<file path="src/rtl/spi_xfer_ctrl.sv">
// SPI master byte-transfer controller.
// Sequences sck/mosi/ss_n from the CTRL/INTCTRL fields, assembles the received
// byte from miso, and returns RDATA/IF/WRCOL hardware updates to the CSR block.
//
// state | meaning
// IDLE  | bus parked: sck follows CPOL, ss_n high, waiting for a DATA write
// SHIFT | 16 sck half-periods in progress, bits shifted out and sampled
// DONE  | one cycle: received byte and IF handed to the register block
module spi_xfer_ctrl #(
  parameter int DATA_W = 8
) (
  input  logic              clk,
  input  logic              rst,
  input  logic              ctrl_enable,
  input  logic              ctrl_master,
  input  logic [1:0]        ctrl_mode,
  input  logic [1:0]        ctrl_prescaler,
  input  logic              ctrl_clk2x,
  input  logic              ctrl_dord,
  input  logic [1:0]        intctrl_intlvl,
  input  logic              status_if,
  input  logic              tx_wr,
  input  logic [DATA_W-1:0] tx_data,
  output logic [DATA_W-1:0] rdata_next,
  output logic              rdata_we,
  output logic              if_next,
  output logic              if_we,
  output logic              wrcol_next,
  output logic              wrcol_we,
  output logic              busy,
  output logic              sck,
  output logic              mosi,
  input  logic              miso,
  output logic              ss_n,
  output logic              irq
);

  typedef enum logic [1:0] {IDLE, SHIFT, DONE} state_t;

  state_t              state;
  logic [6:0]          hcnt;     // down-counter to the next sck edge
  logic [6:0]          hm1_q;    // latched half-period minus one
  logic [3:0]          ecnt;     // sck edges already generated
  logic [DATA_W-1:0]   tx_q;
  logic [DATA_W-1:0]   rx_q;
  logic                cpol_q;
  logic                cpha_q;
  logic                dord_q;

  logic                run_ok;
  logic                start;
  logic                tick;
  logic                lead;
  logic                sample_now;
  logic                drive_now;
  logic [2:0]          out_pos;
  logic [2:0]          out_idx;
  logic [2:0]          first_idx;
  logic [DATA_W-1:0]   rx_shift;

  // Half-period minus one, so a terminal count of zero lands on edge k*H.
  function automatic logic [6:0] half_m1(input logic [1:0] presc, input logic c2x);
    logic [6:0] h;
    case (presc)
      2'd0:    h = c2x ? 7'd0  : 7'd1;
      2'd1:    h = c2x ? 7'd3  : 7'd7;
      2'd2:    h = c2x ? 7'd15 : 7'd31;
      default: h = c2x ? 7'd31 : 7'd63;
    endcase
    return h;
  endfunction

  assign if_next    = 1'b1;
  assign wrcol_next = 1'b1;

  // Interrupt is a pure function of the register fields; IF clearing lives in the CSR block.
  assign irq = status_if & (intctrl_intlvl != 2'd0);

  // Edge classification and bit selection for the edge about to be generated.
  always_comb begin
    run_ok     = ctrl_enable & ctrl_master;
    start      = tx_wr & run_ok;
    tick       = (hcnt == 7'd0);
    lead       = ~ecnt[0];
    sample_now = lead ^ cpha_q;
    // CPHA=0 preloads bit 0 at start, so the trailing edge after the last sample drives nothing.
    drive_now  = cpha_q ? lead : (~lead & (ecnt != 4'd15));
    out_pos    = cpha_q ? ecnt[3:1] : ecnt[3:1] + 3'd1;
    out_idx    = dord_q ? out_pos : 3'd7 - out_pos;
    first_idx  = ctrl_dord ? 3'd0 : 3'd7;
    rx_shift   = dord_q ? {miso, rx_q[DATA_W-1:1]} : {rx_q[DATA_W-2:0], miso};
  end

  // Transfer FSM with all pad and register-update outputs registered.
  always_ff @(posedge clk) begin
    if (rst) begin
      state      <= IDLE;
      hcnt       <= '0;
      hm1_q      <= '0;
      ecnt       <= '0;
      tx_q       <= '0;
      rx_q       <= '0;
      cpol_q     <= 1'b0;
      cpha_q     <= 1'b0;
      dord_q     <= 1'b0;
      rdata_next <= '0;
      rdata_we   <= 1'b0;
      if_we      <= 1'b0;
      wrcol_we   <= 1'b0;
      busy       <= 1'b0;
      sck        <= 1'b0;
      mosi       <= 1'b0;
      ss_n       <= 1'b1;
    end else begin
      rdata_we <= 1'b0;
      if_we    <= 1'b0;
      wrcol_we <= 1'b0;
      case (state)
        IDLE: begin
          sck  <= ctrl_mode[1];
          ss_n <= 1'b1;
          busy <= 1'b0;
          if (start) begin
            state  <= SHIFT;
            tx_q   <= tx_data;
            rx_q   <= '0;
            cpol_q <= ctrl_mode[1];
            cpha_q <= ctrl_mode[0];
            dord_q <= ctrl_dord;
            hm1_q  <= half_m1(ctrl_prescaler, ctrl_clk2x);
            hcnt   <= half_m1(ctrl_prescaler, ctrl_clk2x);
            ecnt   <= '0;
            busy   <= 1'b1;
            ss_n   <= 1'b0;
            if (!ctrl_mode[0]) mosi <= tx_data[first_idx];
          end
        end
        SHIFT: begin
          if (tx_wr) wrcol_we <= 1'b1;
          if (!run_ok) begin
            state <= IDLE;
            sck   <= cpol_q;
            ss_n  <= 1'b1;
            busy  <= 1'b0;
          end else if (tick) begin
            hcnt <= hm1_q;
            sck  <= ~sck;
            ecnt <= ecnt + 4'd1;
            if (sample_now) rx_q <= rx_shift;
            if (drive_now) mosi <= tx_q[out_idx];
            if (ecnt == 4'd15) begin
              state      <= DONE;
              rdata_we   <= 1'b1;
              if_we      <= 1'b1;
              rdata_next <= sample_now ? rx_shift : rx_q;
            end
          end else begin
            hcnt <= hcnt - 7'd1;
          end
        end
        DONE: begin
          if (tx_wr) wrcol_we <= 1'b1;
          state <= IDLE;
          busy  <= 1'b0;
          ss_n  <= 1'b1;
        end
        default: begin
          state <= IDLE;
        end
      endcase
    end
  end

endmodule

</file>
<file path="config.mk">
export PLATFORM = ihp-sg13g2
export DESIGN_NAME = spi_xfer_ctrl
export DESIGN_NICKNAME = d
export VERILOG_FILES = /design/src/rtl/spi_xfer_ctrl.sv
export SDC_FILE = /design/constraint.sdc
export NUM_CORES = 1
export LEC_CHECK = 0
export BUFFER_PORTS_ARGS = -buffer_cell sg13g2_buf_4
export CAP_MARGIN = 20
export CORE_UTILIZATION = 46
export CTS_CLUSTER_DIAMETER = 80
export CTS_CLUSTER_SIZE = 7
export DETAILED_ROUTE_END_ITERATION = 10
export PLACE_DENSITY = 0.7
export SLEW_MARGIN = 0
export SYNTH_ARGS = -nofsm -noshare
export SYNTH_HDL_FRONTEND = slang
export SYNTH_SLANG_ARGS = --single-unit
</file>
<file path="constraint.sdc">
create_clock -name clk -period 1.6 [get_ports clk]
set_clock_uncertainty 0.05 [all_clocks]
set_input_delay 0.08 -clock clk [delete_from_list [all_inputs] [get_ports clk]]
set_output_delay 0.08 -clock clk [all_outputs]
set_load 0.01 [all_outputs]
</file>
# Word level (Yosys, flattened, before mapping)
# Index checks and enable logic that the tools add are counted.
[word_totals] register_bits=53 out_inout_bits=18 elab_cells=113
[classes] addsub=4 order_cmp=2 eq_ne=14 mux=49 bitwise=11 reduce_logical=17
[op_table] op="$mux W8" count=5
[op_table] op="$mux W7" count=3
[op_table] op="$pmux W6 S3" count=1
[op_table] op="$mux W1" count=17
[op_table] op="$pmux W8 S2" count=1
[op_table] op="$pmux W7 S2" count=1
[op_table] op="$mux W3" count=4
[op_table] op="$mux W4" count=3
[op_table] op="$ne A2 B2 Y1 const B" count=6
[op_table] op="$lt A3 B4 Y1 const B" count=2
[op_table] op="$mux W2" count=4
[op_table] op="$pmux W4 S2" count=1
[op_table] op="$reduce_and A4 Y1" count=2
[op_table] op="$logic_not A7 Y1" count=1
[op_table] op="$sub A7 B1 Y7 const B" count=1
[op_table] op="$bmux W1 S3" count=2
[op_table] op="$mux W6" count=1
[op_table] op="$ne A3 B3 Y1 const B" count=2
[op_table] op="$not A1 Y1" count=6
[op_table] op="$pmux W1 S3" count=2
[op_table] op="$reduce_and A2 Y1" count=3
[op_table] op="$reduce_and A3 Y1" count=2
[op_table] op="$reduce_and A6 Y1" count=1
[op_table] op="$mux W5" count=1
[op_table] op="other kinds (16)" count=25

# Longest topological paths before layout
# Gate-level depths: netlist of run 1.
[depth] word_depth=10 depth_mapped=8 depth_no_buf=6

# Worst setup path before layout of run 1
# OpenSTA, ideal clock, no wires.
[synth_path] path_kind="reg-to-reg" start="reg hcnt[0]" end="reg rdata_next[4]" arrival_ps=1153 setup_slack_ps=270 path_stages_with_launch=7 n_path_buf=1 cell_sequence="dfrbpq_1 -> nor3_2 -> nand4_1 -> buf_4 -> nor4_2 -> nand2_1 -> a21oi_1"
[synth_via] elab_chain_cells=2
[synth_rtl] item="from (decl)" line="41" source="logic [6:0] hcnt;"
[synth_rtl] item="from (signal assigned)" line="131" source="hcnt <= half_m1(ctrl_prescaler, ctrl_clk2x);"
[synth_rtl] item="from (signal assigned)" line="146" source="hcnt <= hm1_q;"
[synth_rtl] item="from (signal assigned)" line="158" source="hcnt <= hcnt - 7'd1;"
[synth_rtl] item="$logic_not A7 Y1" line="83" source="tick = (hcnt == 7'd0);"
[synth_rtl] item="$reduce_and A4 Y1 (no line)"
[synth_rtl] item="to (signal assigned)" line="155" source="rdata_next <= sample_now ? rx_shift : rx_q;"
[synth_rtl] item="to (decl)" line="24" source="output logic [DATA_W-1:0] rdata_next,"
# No other way between the ends.
# A chain may end at the register's enable or synchronous reset.

# Worst setup path after layout of run 1
[layout_path] start="reg ecnt[1]" end="reg mosi"
[layout_via] elab_chain_cells=10
[layout_rtl] item="from (decl)" line="43" source="logic [3:0] ecnt;"
[layout_rtl] item="from (signal assigned)" line="148" source="ecnt <= ecnt + 4'd1;"
[layout_rtl] item="$add A3 B1 Y3" line="88" source="out_pos = cpha_q ? ecnt[3:1] : ecnt[3:1] + 3'd1;"
[layout_rtl] item="$mux W3" line="88"
[layout_rtl] item="$sub A3 B3 Y3" line="89" source="out_idx = dord_q ? out_pos : 3'd7 - out_pos;"
[layout_rtl] item="$mux W3" line="89"
[layout_rtl] item="$bmux W1 S3" line="150" source="if (drive_now) mosi <= tx_q[out_idx];"
[layout_rtl] item="$mux W1 (implied by the code)" line="150"
[layout_rtl] item="$mux W1" line="150"
[layout_rtl] item="$mux W1" line="145" source="end else if (tick) begin"
[layout_rtl] item="$mux W1" line="140" source="if (!run_ok) begin"
[layout_rtl] item="$pmux W1 S2" line="118" source="case (state)"
[layout_rtl] item="to (signal assigned)" line="135" source="if (!ctrl_mode[0]) mosi <= tx_data[first_idx];"
[layout_rtl] item="to (signal assigned)" line="150"
[layout_rtl] item="to (decl)" line="32" source="output logic mosi,"
# Parallel ways exist; a longest one is shown, timed or not. The select of a mux whose other input is x is not followed.

==> flow_summary.toml, run 1 <==
[outcome]
status = "finished clean"

[setup_path]
path_buf_inv = 1
cp_top_family = "compound AO/OA/AOI/OAI gates"
slowest_stage = "dfrbpq_1"
arrival_ps = 1440
worstSetupPathType = "flop to flop"
crit_path_end_kind = "flop"
required_ps = 1670
critical_path.max_stage_delay_ps = 240
cp_common_cell = "a21oi_1"
crit_fanout = 6
crit_chain = "buf_1 -> xnor2_1 -> a21oi_1 -> a21oi_1 -> a22oi_1 -> a221oi_1 -> a21o_1"
startpoint_type = "flop"

[timing]
layout_setup_ws_ps = 231
slew_headroom_pct = 85.2
tightest_slew_ps = 372
post-route-min-period_ps = 1370
drv_fanout = 0
rsz0062_at_grt = "no"
hold_viol_final = 0
fin_tns_setup_ps = 0
fmax_mhz = 731
maxSlewViolCount = 0
fin_crit_sh_pct = 85.5
setup_violations = 0

[synthesis]
yosysSeqAreaShare_pct = 48.1
yosysUniqueCellTypes = 31
syn-mean-instance-area_um2 = 14.9
yosys_warnings = 1
synth_top_area_cell = "dfrbpq_1"
netlist_instances = 356
synth_top_area_share_pct = 48.1
synth_area_mm2 = 0.00530
synth_seq_cells = 52
synth_area_leaders = "dfrbpq_1 48%, a21oi_1 9.8%, nand2_1 7.0%, nor2_1 5.3%, o21ai_1 3.4%"

[cells_and_area]
antenna_cells = 0
mostFrequentLayoutCells = "57 x a21oi_1, 54 x tiehi, 52 x dfrbpq_1"
drive_gt1_share_pct = 11.4
fin_area_mm2 = 0.00664
post-route-util_pct = 58.6
fin_nets = 504
syn_to_final_growth_pct = 25.4
stdcell_count = 483
mostFrequentLayoutCell = "a21oi_1"

[routing]
drc = 0
via_per_inst = 5.72
drtAntennaViolNets = 0
drt_iter0_drc = 189
wl_um = 10100
wire_per_inst_um = 20.9
drt_first_pass_iters = 4
via_count = 2763

[pwr]
p_seq_share_pct = 71.0
netSwitchingFraction_pct = 17.0
combPwrFrac_pct = 8.9
p_leak_nw = 320
clkPwrFrac_pct = 20.2
intPower_mw = 2.09
powerDensity_mw_per_mm2 = 380
peakVddDrop_uv = 3830
p_sw_mw = 0.430

[cts]
ctsHoldBuffers = 13
htreeDepth = 3
cts_sinks = 52
cts_buffer_depth = 2
cts_setup_buffers = 0
cts_buffers = 9
cts-root-buf = "buf_4"
clock_latency_ps = 240
post_cts_resized = 0
path_clk_slew_ps = 50
cts_tree = "built"

[floorplan]
core.rowCount = 28
design.core.area_mm2 = 0.0113
die_w_um = 142
ios = 41
dieArea_mm2 = 0.0203
start_util_pct = 46.8
die_y_um = 142
tap-cell-count = 0

[global_routing]
track_usage_pct = 7.22
grt_max_degree = 9
antenna_found_initial = 0
grt_first_pass_wirelength_um = 16700
grt_overflow = 0
grt_pass1_vias = 2862

[place]
place_hpwl_um = 7890
dpl_cell_area_mm2 = 0.00628
port_buffers = 38
dp_slack_ps = 252
placedCellCount = 457
globalplace.congestion = 0.477

[run]
cap_violations = 0

[min_path]
hp-class = "primary input to flop"
-- synthesized netlist by cell type (all sizes together) --
master	n
xnor2	6
mux2	5
a22oi	14
nor3	17
nor4	5
a221oi	5
inv	12
dlygate4sd2	2
buf	23
a21oi	57
o21ai	20
or4	1
xor2	1
nand3b	4
nor2	40
dfrbpq	52
a21o	4
or2	2
nand2b	8
and2	10
nand2	51
nor2b	8
nand4	2
nand3	6
tiehi	1
-- layout make-up --
class	instances	area, um^2
Timing Repair Buffer	86	1020
Clock buffer	9	131
Fill cell	646	4680
Sequential cell	52	2550
Multi-Input combinational cell	266	2460
Clock inverter	4	21.8
Tie cell	54	392
Inverter	12	65.3
-- stage by stage --
step	total power [mW]	hold WS (ps)
global placement	2.02	203
floorplan	1.94	136
detailed placement	2.02	208
global route	2.62	3.38
finish	2.52	8.18
CTS	2.54	0.672
-- cells by family after synthesis --
logic type | Yosys count | share of synthesized area, %
and+or+nand+nor | 154 | 24.5
AOI/OAI and AO/OA | 100 | 18.4
DFF | 52 | 48.1
buffers and inverters | 37 | 5.31
xor gates and xnor gates | 7 | 1.92
muxes | 5 | 1.71
other | 1 | 0.137
-- per-layer routing --
metal	wire length, um	vias up	share of wire [%]	global-route usage [%]
Metal5	0	-	0	0
Metal4	383	0	3.8	0
Metal3	4700	84	46	11.7
Metal2	5030	1220	50	17.8
Metal1	-	1459	-	-
-- worst paths after layout --
check / startpoint / to / slack (ps) / cells past startpoint
worst max-delay path: ecnt[1] / mosi / 230 / 7
worst min-delay path: tx_wr / wrcol_we / 8 / 3
worst max register to register: ecnt[1] / mosi / 230 / 7
worst min register to register: rdata_next[0] / rdata_next[0] / 260 / 2
-- flip-flops by register name (all words and copies together), names as in the netlist, 2 cells and up --
| name | cells |
|---|---|
| tx_q | 8 |
| ecnt | 4 |
| hm1_q | 6 |
| rdata_next | 8 |
| state | 2 |
| hcnt | 7 |
| rx_q | 8 |
-- power by group through the flow --
| stage | registers (mW) | logic (mW) | clock network (mW) |
|---|---|---|---|
| 6_report | 1.79 | 0.224 | 0.509 |
| 5_1_grt | 1.79 | 0.251 | 0.578 |
| 4_1_cts | 1.79 | 0.221 | 0.528 |
| 3_5_place_dp | 1.82 | 0.200 | 0 |
| 3_3_place_gp | 1.82 | 0.198 | 0 |
| 2_1_floorplan | 1.81 | 0.127 | 0 |
-- tightest hold or removal path, stage by stage --
cell and delay, ps:
buf_4 60, inv_1 60, nor3_1 60
Power figures use the tool's default switching activity.
==> inputs of run 2 (changes only) <==
==> constraint.sdc (replaced) <==
create_clock -name clk -period 1.6 [get_ports clk]
set_clock_uncertainty 0.05 [all_clocks]
set_input_delay 0.32 -clock clk [delete_from_list [all_inputs] [get_ports clk]]
set_output_delay 0.32 -clock clk [all_outputs]
set_load 0.01 [all_outputs]
==> run 2 against run 1 <==
Compared with the run above:
- power shrank 1.3%
- hold slack improved by 190 ps
- largest power group unchanged
- global-route usage shrank 0.34 points
- critical path depth unchanged
==> flow_summary.toml, run 2 (synthesis results as in run 1) <==
[routing]
drc = 0
top_layer = "Metal4"
via_per_inst = 5.58
route.metal4.wl_um = 216
wl_metal2_um = 5200
drtAntennaViolNets = 0
wire_per_inst_um = 20.6
drt_first_pass_iters = 4
wl_um = 9750
wl_metal3_um = 4340
via_count = 2640
drt_iter0_drc = 164

[run]
cap_violations = 0

[pwr]
peakVddDrop_uv = 7080
powerDensity_mw_per_mm2 = 386
netSwitchingFraction_pct = 16.6
intPower_mw = 2.08
p_seq_share_pct = 71.9
p_leak_nw = 327
p_sw_mw = 0.414
clkPwrFrac_pct = 19.9
power.total_mw = 2.49
combPwrFrac_pct = 8.2

[global_routing]
grt_max_degree = 9
antenna_found_initial = 0
track_usage_pct = 6.88
grt_overflow = 0
grt_pass1_vias = 2684
grt_first_pass_wirelength_um = 16000

[cells_and_area]
stdcell_count = 473
fin_nets = 494
mostFrequentLayoutCells = "57 x a21oi_1, 54 x tiehi, 52 x dfrbpq_1"
fin_area_mm2 = 0.00646
post-route-util_pct = 57.0
reg.largest.list = "rdata_next (8), rx_q (8), tx_q (8)"
syn_to_final_growth_pct = 21.8
drive_gt1_share_pct = 12.1
num-fill-cells = 662
mostFrequentLayoutCell = "a21oi_1"
antenna_cells = 0
seq_area_mm2 = 0.00255
multiInputGateArea_mm2 = 0.00246

[cts]
cts_setup_buffers = 0
cts_sinks = 52
clock_latency_ps = 240
cts_buffers = 9
cts-root-buf = "buf_4"
path_clk_slew_ps = 50
post_cts_resized = 0
cts_buffer_depth = 2
htreeDepth = 3
ctsHoldBuffers = 0
cts_tree = "built"

[setup_path]
cp_top_family = "compound AO/OA/AOI/OAI gates"
critical_path.max_stage_delay_ps = 260
worstSetupPathType = "flop to flop"
crit_fanout = 7
crit_chain = "buf_1 -> xnor2_1 -> a21oi_1 -> a21oi_1 -> a22oi_1 -> a221oi_1 -> a21o_1"
startpoint_type = "flop"
cp_common_cell = "a21oi_1"
path_buf_inv = 1
crit_path_end_kind = "flop"
slowest_stage = "dfrbpq_1"
required_ps = 1670
arrival_ps = 1470

[floorplan]
core.rowCount = 28
die_w_um = 142
tap-cell-count = 0
dieArea_mm2 = 0.0203
ios = 41
design.core.area_mm2 = 0.0113
start_util_pct = 46.8
die_y_um = 142

[min_path]
hp-class = "primary input to flop"

[place]
placedCellCount = 460
port_buffers = 38
globalplace.congestion = 0.479
place_hpwl_um = 7790
dpl_cell_area_mm2 = 0.00631
dp_slack_ps = 192

[timing]
drv_fanout = 0
slew_headroom_pct = 89.8
maxSlewViolCount = 0
layout_setup_ws_ps = 205
fin_crit_sh_pct = 87.2
fin_tns_setup_ps = 0
tightest_slew_ps = 255
hold_viol_final = 0
rsz0062_at_grt = "no"
setup_violations = 0
timing.hold.ws_ps = 199
fmax_mhz = 717
post-route-min-period_ps = 1400

[outcome]
status = "finished clean"
## run 2: cell types whose count changed in the layout (fill, tap and decap cells not counted), sizes merged
cell	previous run	this run
buf	82	85
dlygate4sd3	13	0
## run 2: tightest hold or removal path, delay by kind of cell
kind                   cells  cell delay [ps]
AO/OA/AOI/OAI              1               50
buffers and inverters      1               60
AND/OR/NAND/NOR            1               30
## run 2: layout make-up
type | instances | share of cell area (%)
Clock buffer | 9 | 2.02
Clock inverter | 4 | 0.337
Tie cell | 54 | 6.07
Sequential cell | 52 | 39.4
Inverter | 12 | 1.01
Timing Repair Buffer | 76 | 13.0
Multi-Input combinational cell | 266 | 38.2
## run 2: metal layers
metal | global-route usage, % | vias to the layer above
Metal4 | 0 | 0
Metal5 | 0 | -
Metal3 | 10.8 | 40
Metal1 | - | 1435
Metal2 | 17.4 | 1165
## run 2: path summary, 6_finish.rpt
check / start / end / slack (ps) / cells past startpoint
worst min-delay path: tx_data[0] / tx_q[0] / 200 / 3
worst max-delay path: ecnt[1] / mosi / 200 / 7
worst max register to register: ecnt[1] / mosi / 200 / 7
worst min register to register: tx_q[0] / tx_q[0] / 260 / 2
## run 2: power by group through the flow
stage / combinational (mW) / clock, mW / sequential [mW]
3_5_place_dp: 0.201 / 0 / 1.82
4_1_cts: 0.202 / 0.512 / 1.79
3_3_place_gp: 0.199 / 0 / 1.82
6_report: 0.204 / 0.496 / 1.79
2_1_floorplan: 0.127 / 0 / 1.81
5_1_grt: 0.231 / 0.564 / 1.79
==> inputs of run 3 (changes only) <==
- CAP_MARGIN: 20 -> unset
- CORE_MARGIN: unset -> 18
- CORE_UTILIZATION: 46 -> 55
- PLACE_DENSITY: 0.7 -> 0.81
==> run 3 against run 2 <==
Compared with the run above:
- sequential power barely moved
- combinational power barely moved
- sequential cell count unchanged
- cell count is the same
- sequential share of layout area barely moved
- utilization up 13 points
- power about the same
- setup slack got worse by 61 ps
- largest cell class unchanged
- first-iteration DRC count increased by 24%
- wire length is 0.86% lower
- final area is essentially flat
- die area shrank 11%
==> flow_summary.toml, run 3 (synthesis results as in run 1) <==
[outcome]
status = "finished clean"

[floorplan]
ios = 41
dieArea_mm2 = 0.0180
design.core.area_mm2 = 0.00925
tap-cell-count = 0
die_w_um = 134
start_util_pct = 57.3
core.rowCount = 25
die_y_um = 134

[timing]
setup_violations = 0
hold_viol_final = 0
maxSlewViolCount = 0
tightest_slew_ps = 297
timing.hold.ws_ps = 183
fmax_mhz = 687
post-route-min-period_ps = 1460
drv_fanout = 0
fin_crit_sh_pct = 91.0
slew_headroom_pct = 88.2
fin_tns_setup_ps = 0

[pwr]
netSwitchingFraction_pct = 16.7
peakVddDrop_uv = 4600
p_leak_nw = 199
p_seq_share_pct = 71.9
intPower_mw = 2.08
combPwrFrac_pct = 8.1
clkPwrFrac_pct = 20.0
p_sw_mw = 0.417
powerDensity_mw_per_mm2 = 387

[place]
globalplace.congestion = 0.463
placedCellCount = 459
port_buffers = 38
place_hpwl_um = 7630

[routing]
drt_first_pass_iters = 4
wl_um = 9670
drc = 0
wl_metal2_um = 5260
drt_iter0_drc = 204
wire_per_inst_um = 20.4
via_per_inst = 5.69
via_count = 2691
wl_metal3_um = 3990
drtAntennaViolNets = 0
route.metal4.wl_um = 412

[cts]
cts-root-buf = "buf_4"
cts_sinks = 52
post_cts_resized = 0
clock_latency_ps = 230
path_clk_slew_ps = 50
cts_buffers = 9
cts_buffer_depth = 2
htreeDepth = 3
cts_tree = "built"

[setup_path]
worstSetupPathType = "flop to flop"
reg2reg_depth = 7
crit_path_end_kind = "flop"
startpoint_type = "flop"
required_ps = 1660
arrival_ps = 1520
crit_fanout = 8

[min_path]
worstHoldPathCells = 2
hp-class = "primary input to flop"

[global_routing]
grt_pass1_vias = 2669
grt_overflow = 0
track_usage_pct = 7.88
antenna_found_initial = 0
grt_max_degree = 9
grt_first_pass_wirelength_um = 16400

[cells_and_area]
syn_to_final_growth_pct = 21.7
drive_gt1_share_pct = 11.4
fin_nets = 494
reg.largest.list = "rdata_next (8), rx_q (8), tx_q (8)"
mostFrequentLayoutCells = "57 x a21oi_1, 54 x tiehi, 52 x dfrbpq_1"
seq_area_mm2 = 0.00255
num-fill-cells = 494
antenna_cells = 0
mostFrequentLayoutCell = "a21oi_1"
stdcell_count = 473
multiInputGateArea_mm2 = 0.00246
post-route-util_pct = 69.7

[run]
cap_violations = 0
## run 3: cell types whose count changed in the layout (fill, tap and decap cells not counted)
cell | before | now
buf_2 | 5 | 2
buf_1 | 33 | 36
## run 3: critical path, cell delays in order, from the launching register on
cell and delay, ps:
dfrbpq_1 230, nor3_2 200, nand4_1 200, buf_1 160, a21o_1 160, buf_1 170, a22oi_1 130, nor2_1 50
## run 3: metal layers
| layer | track usage [%] | share of wire, % | vias to the layer above |
|---|---|---|---|
| Metal1 | - | - | 1435 |
| Metal2 | 21.3 | 54 | 1169 |
| Metal5 | 0 | 0.083 | - |
| Metal3 | 11.4 | 41 | 85 |
| Metal4 | 0 | 4.3 | 2 |
## run 3: final cells by class
type	instances	area share, %
flip-flops and latches	52	39.5
clock buffers	9	2.02
inverters	12	1.01
multi-input cells	266	38.2
repair buffers	76	12.9
tie cells	54	6.07
clock inverters	4	0.337
## run 3: path summary, 6_finish.rpt
path         startpoint  endpoint  slack (ps)
max reg2reg     hcnt[0]   rx_q[3]         140
max             hcnt[0]   rx_q[3]         140
min                 rst      busy         180
min reg2reg      cpol_q    cpol_q         250
## run 3: power by group through the flow
stage	combinational, mW	sequential (mW)	clock (mW)
after floorplan	0.127	1.81	0
after global placement	0.192	1.82	0
after detailed placement	0.196	1.82	0
after CTS	0.197	1.79	0.514
after global routing	0.227	1.79	0.568
final	0.203	1.79	0.500
## run 3: stage by stage
step / instance area (um^2) / power, mW / setup slack, ps
2_1_floorplan: 5680 / 1.94 / 224
3_3_place_gp: 6290 / 2.01 / 185
5_1_grt: 6450 / 2.59 / -3.29
3_5_place_dp: 6290 / 2.01 / 136
4_1_cts: 6440 / 2.50 / 130
6_report: 6450 / 2.50 / 144
## run 3: what timing repair did
item / CTS / global route
hold buffers: 0 / 0
endpoints found under the setup margin: 0 / 16
setup buffers: 0 / 1
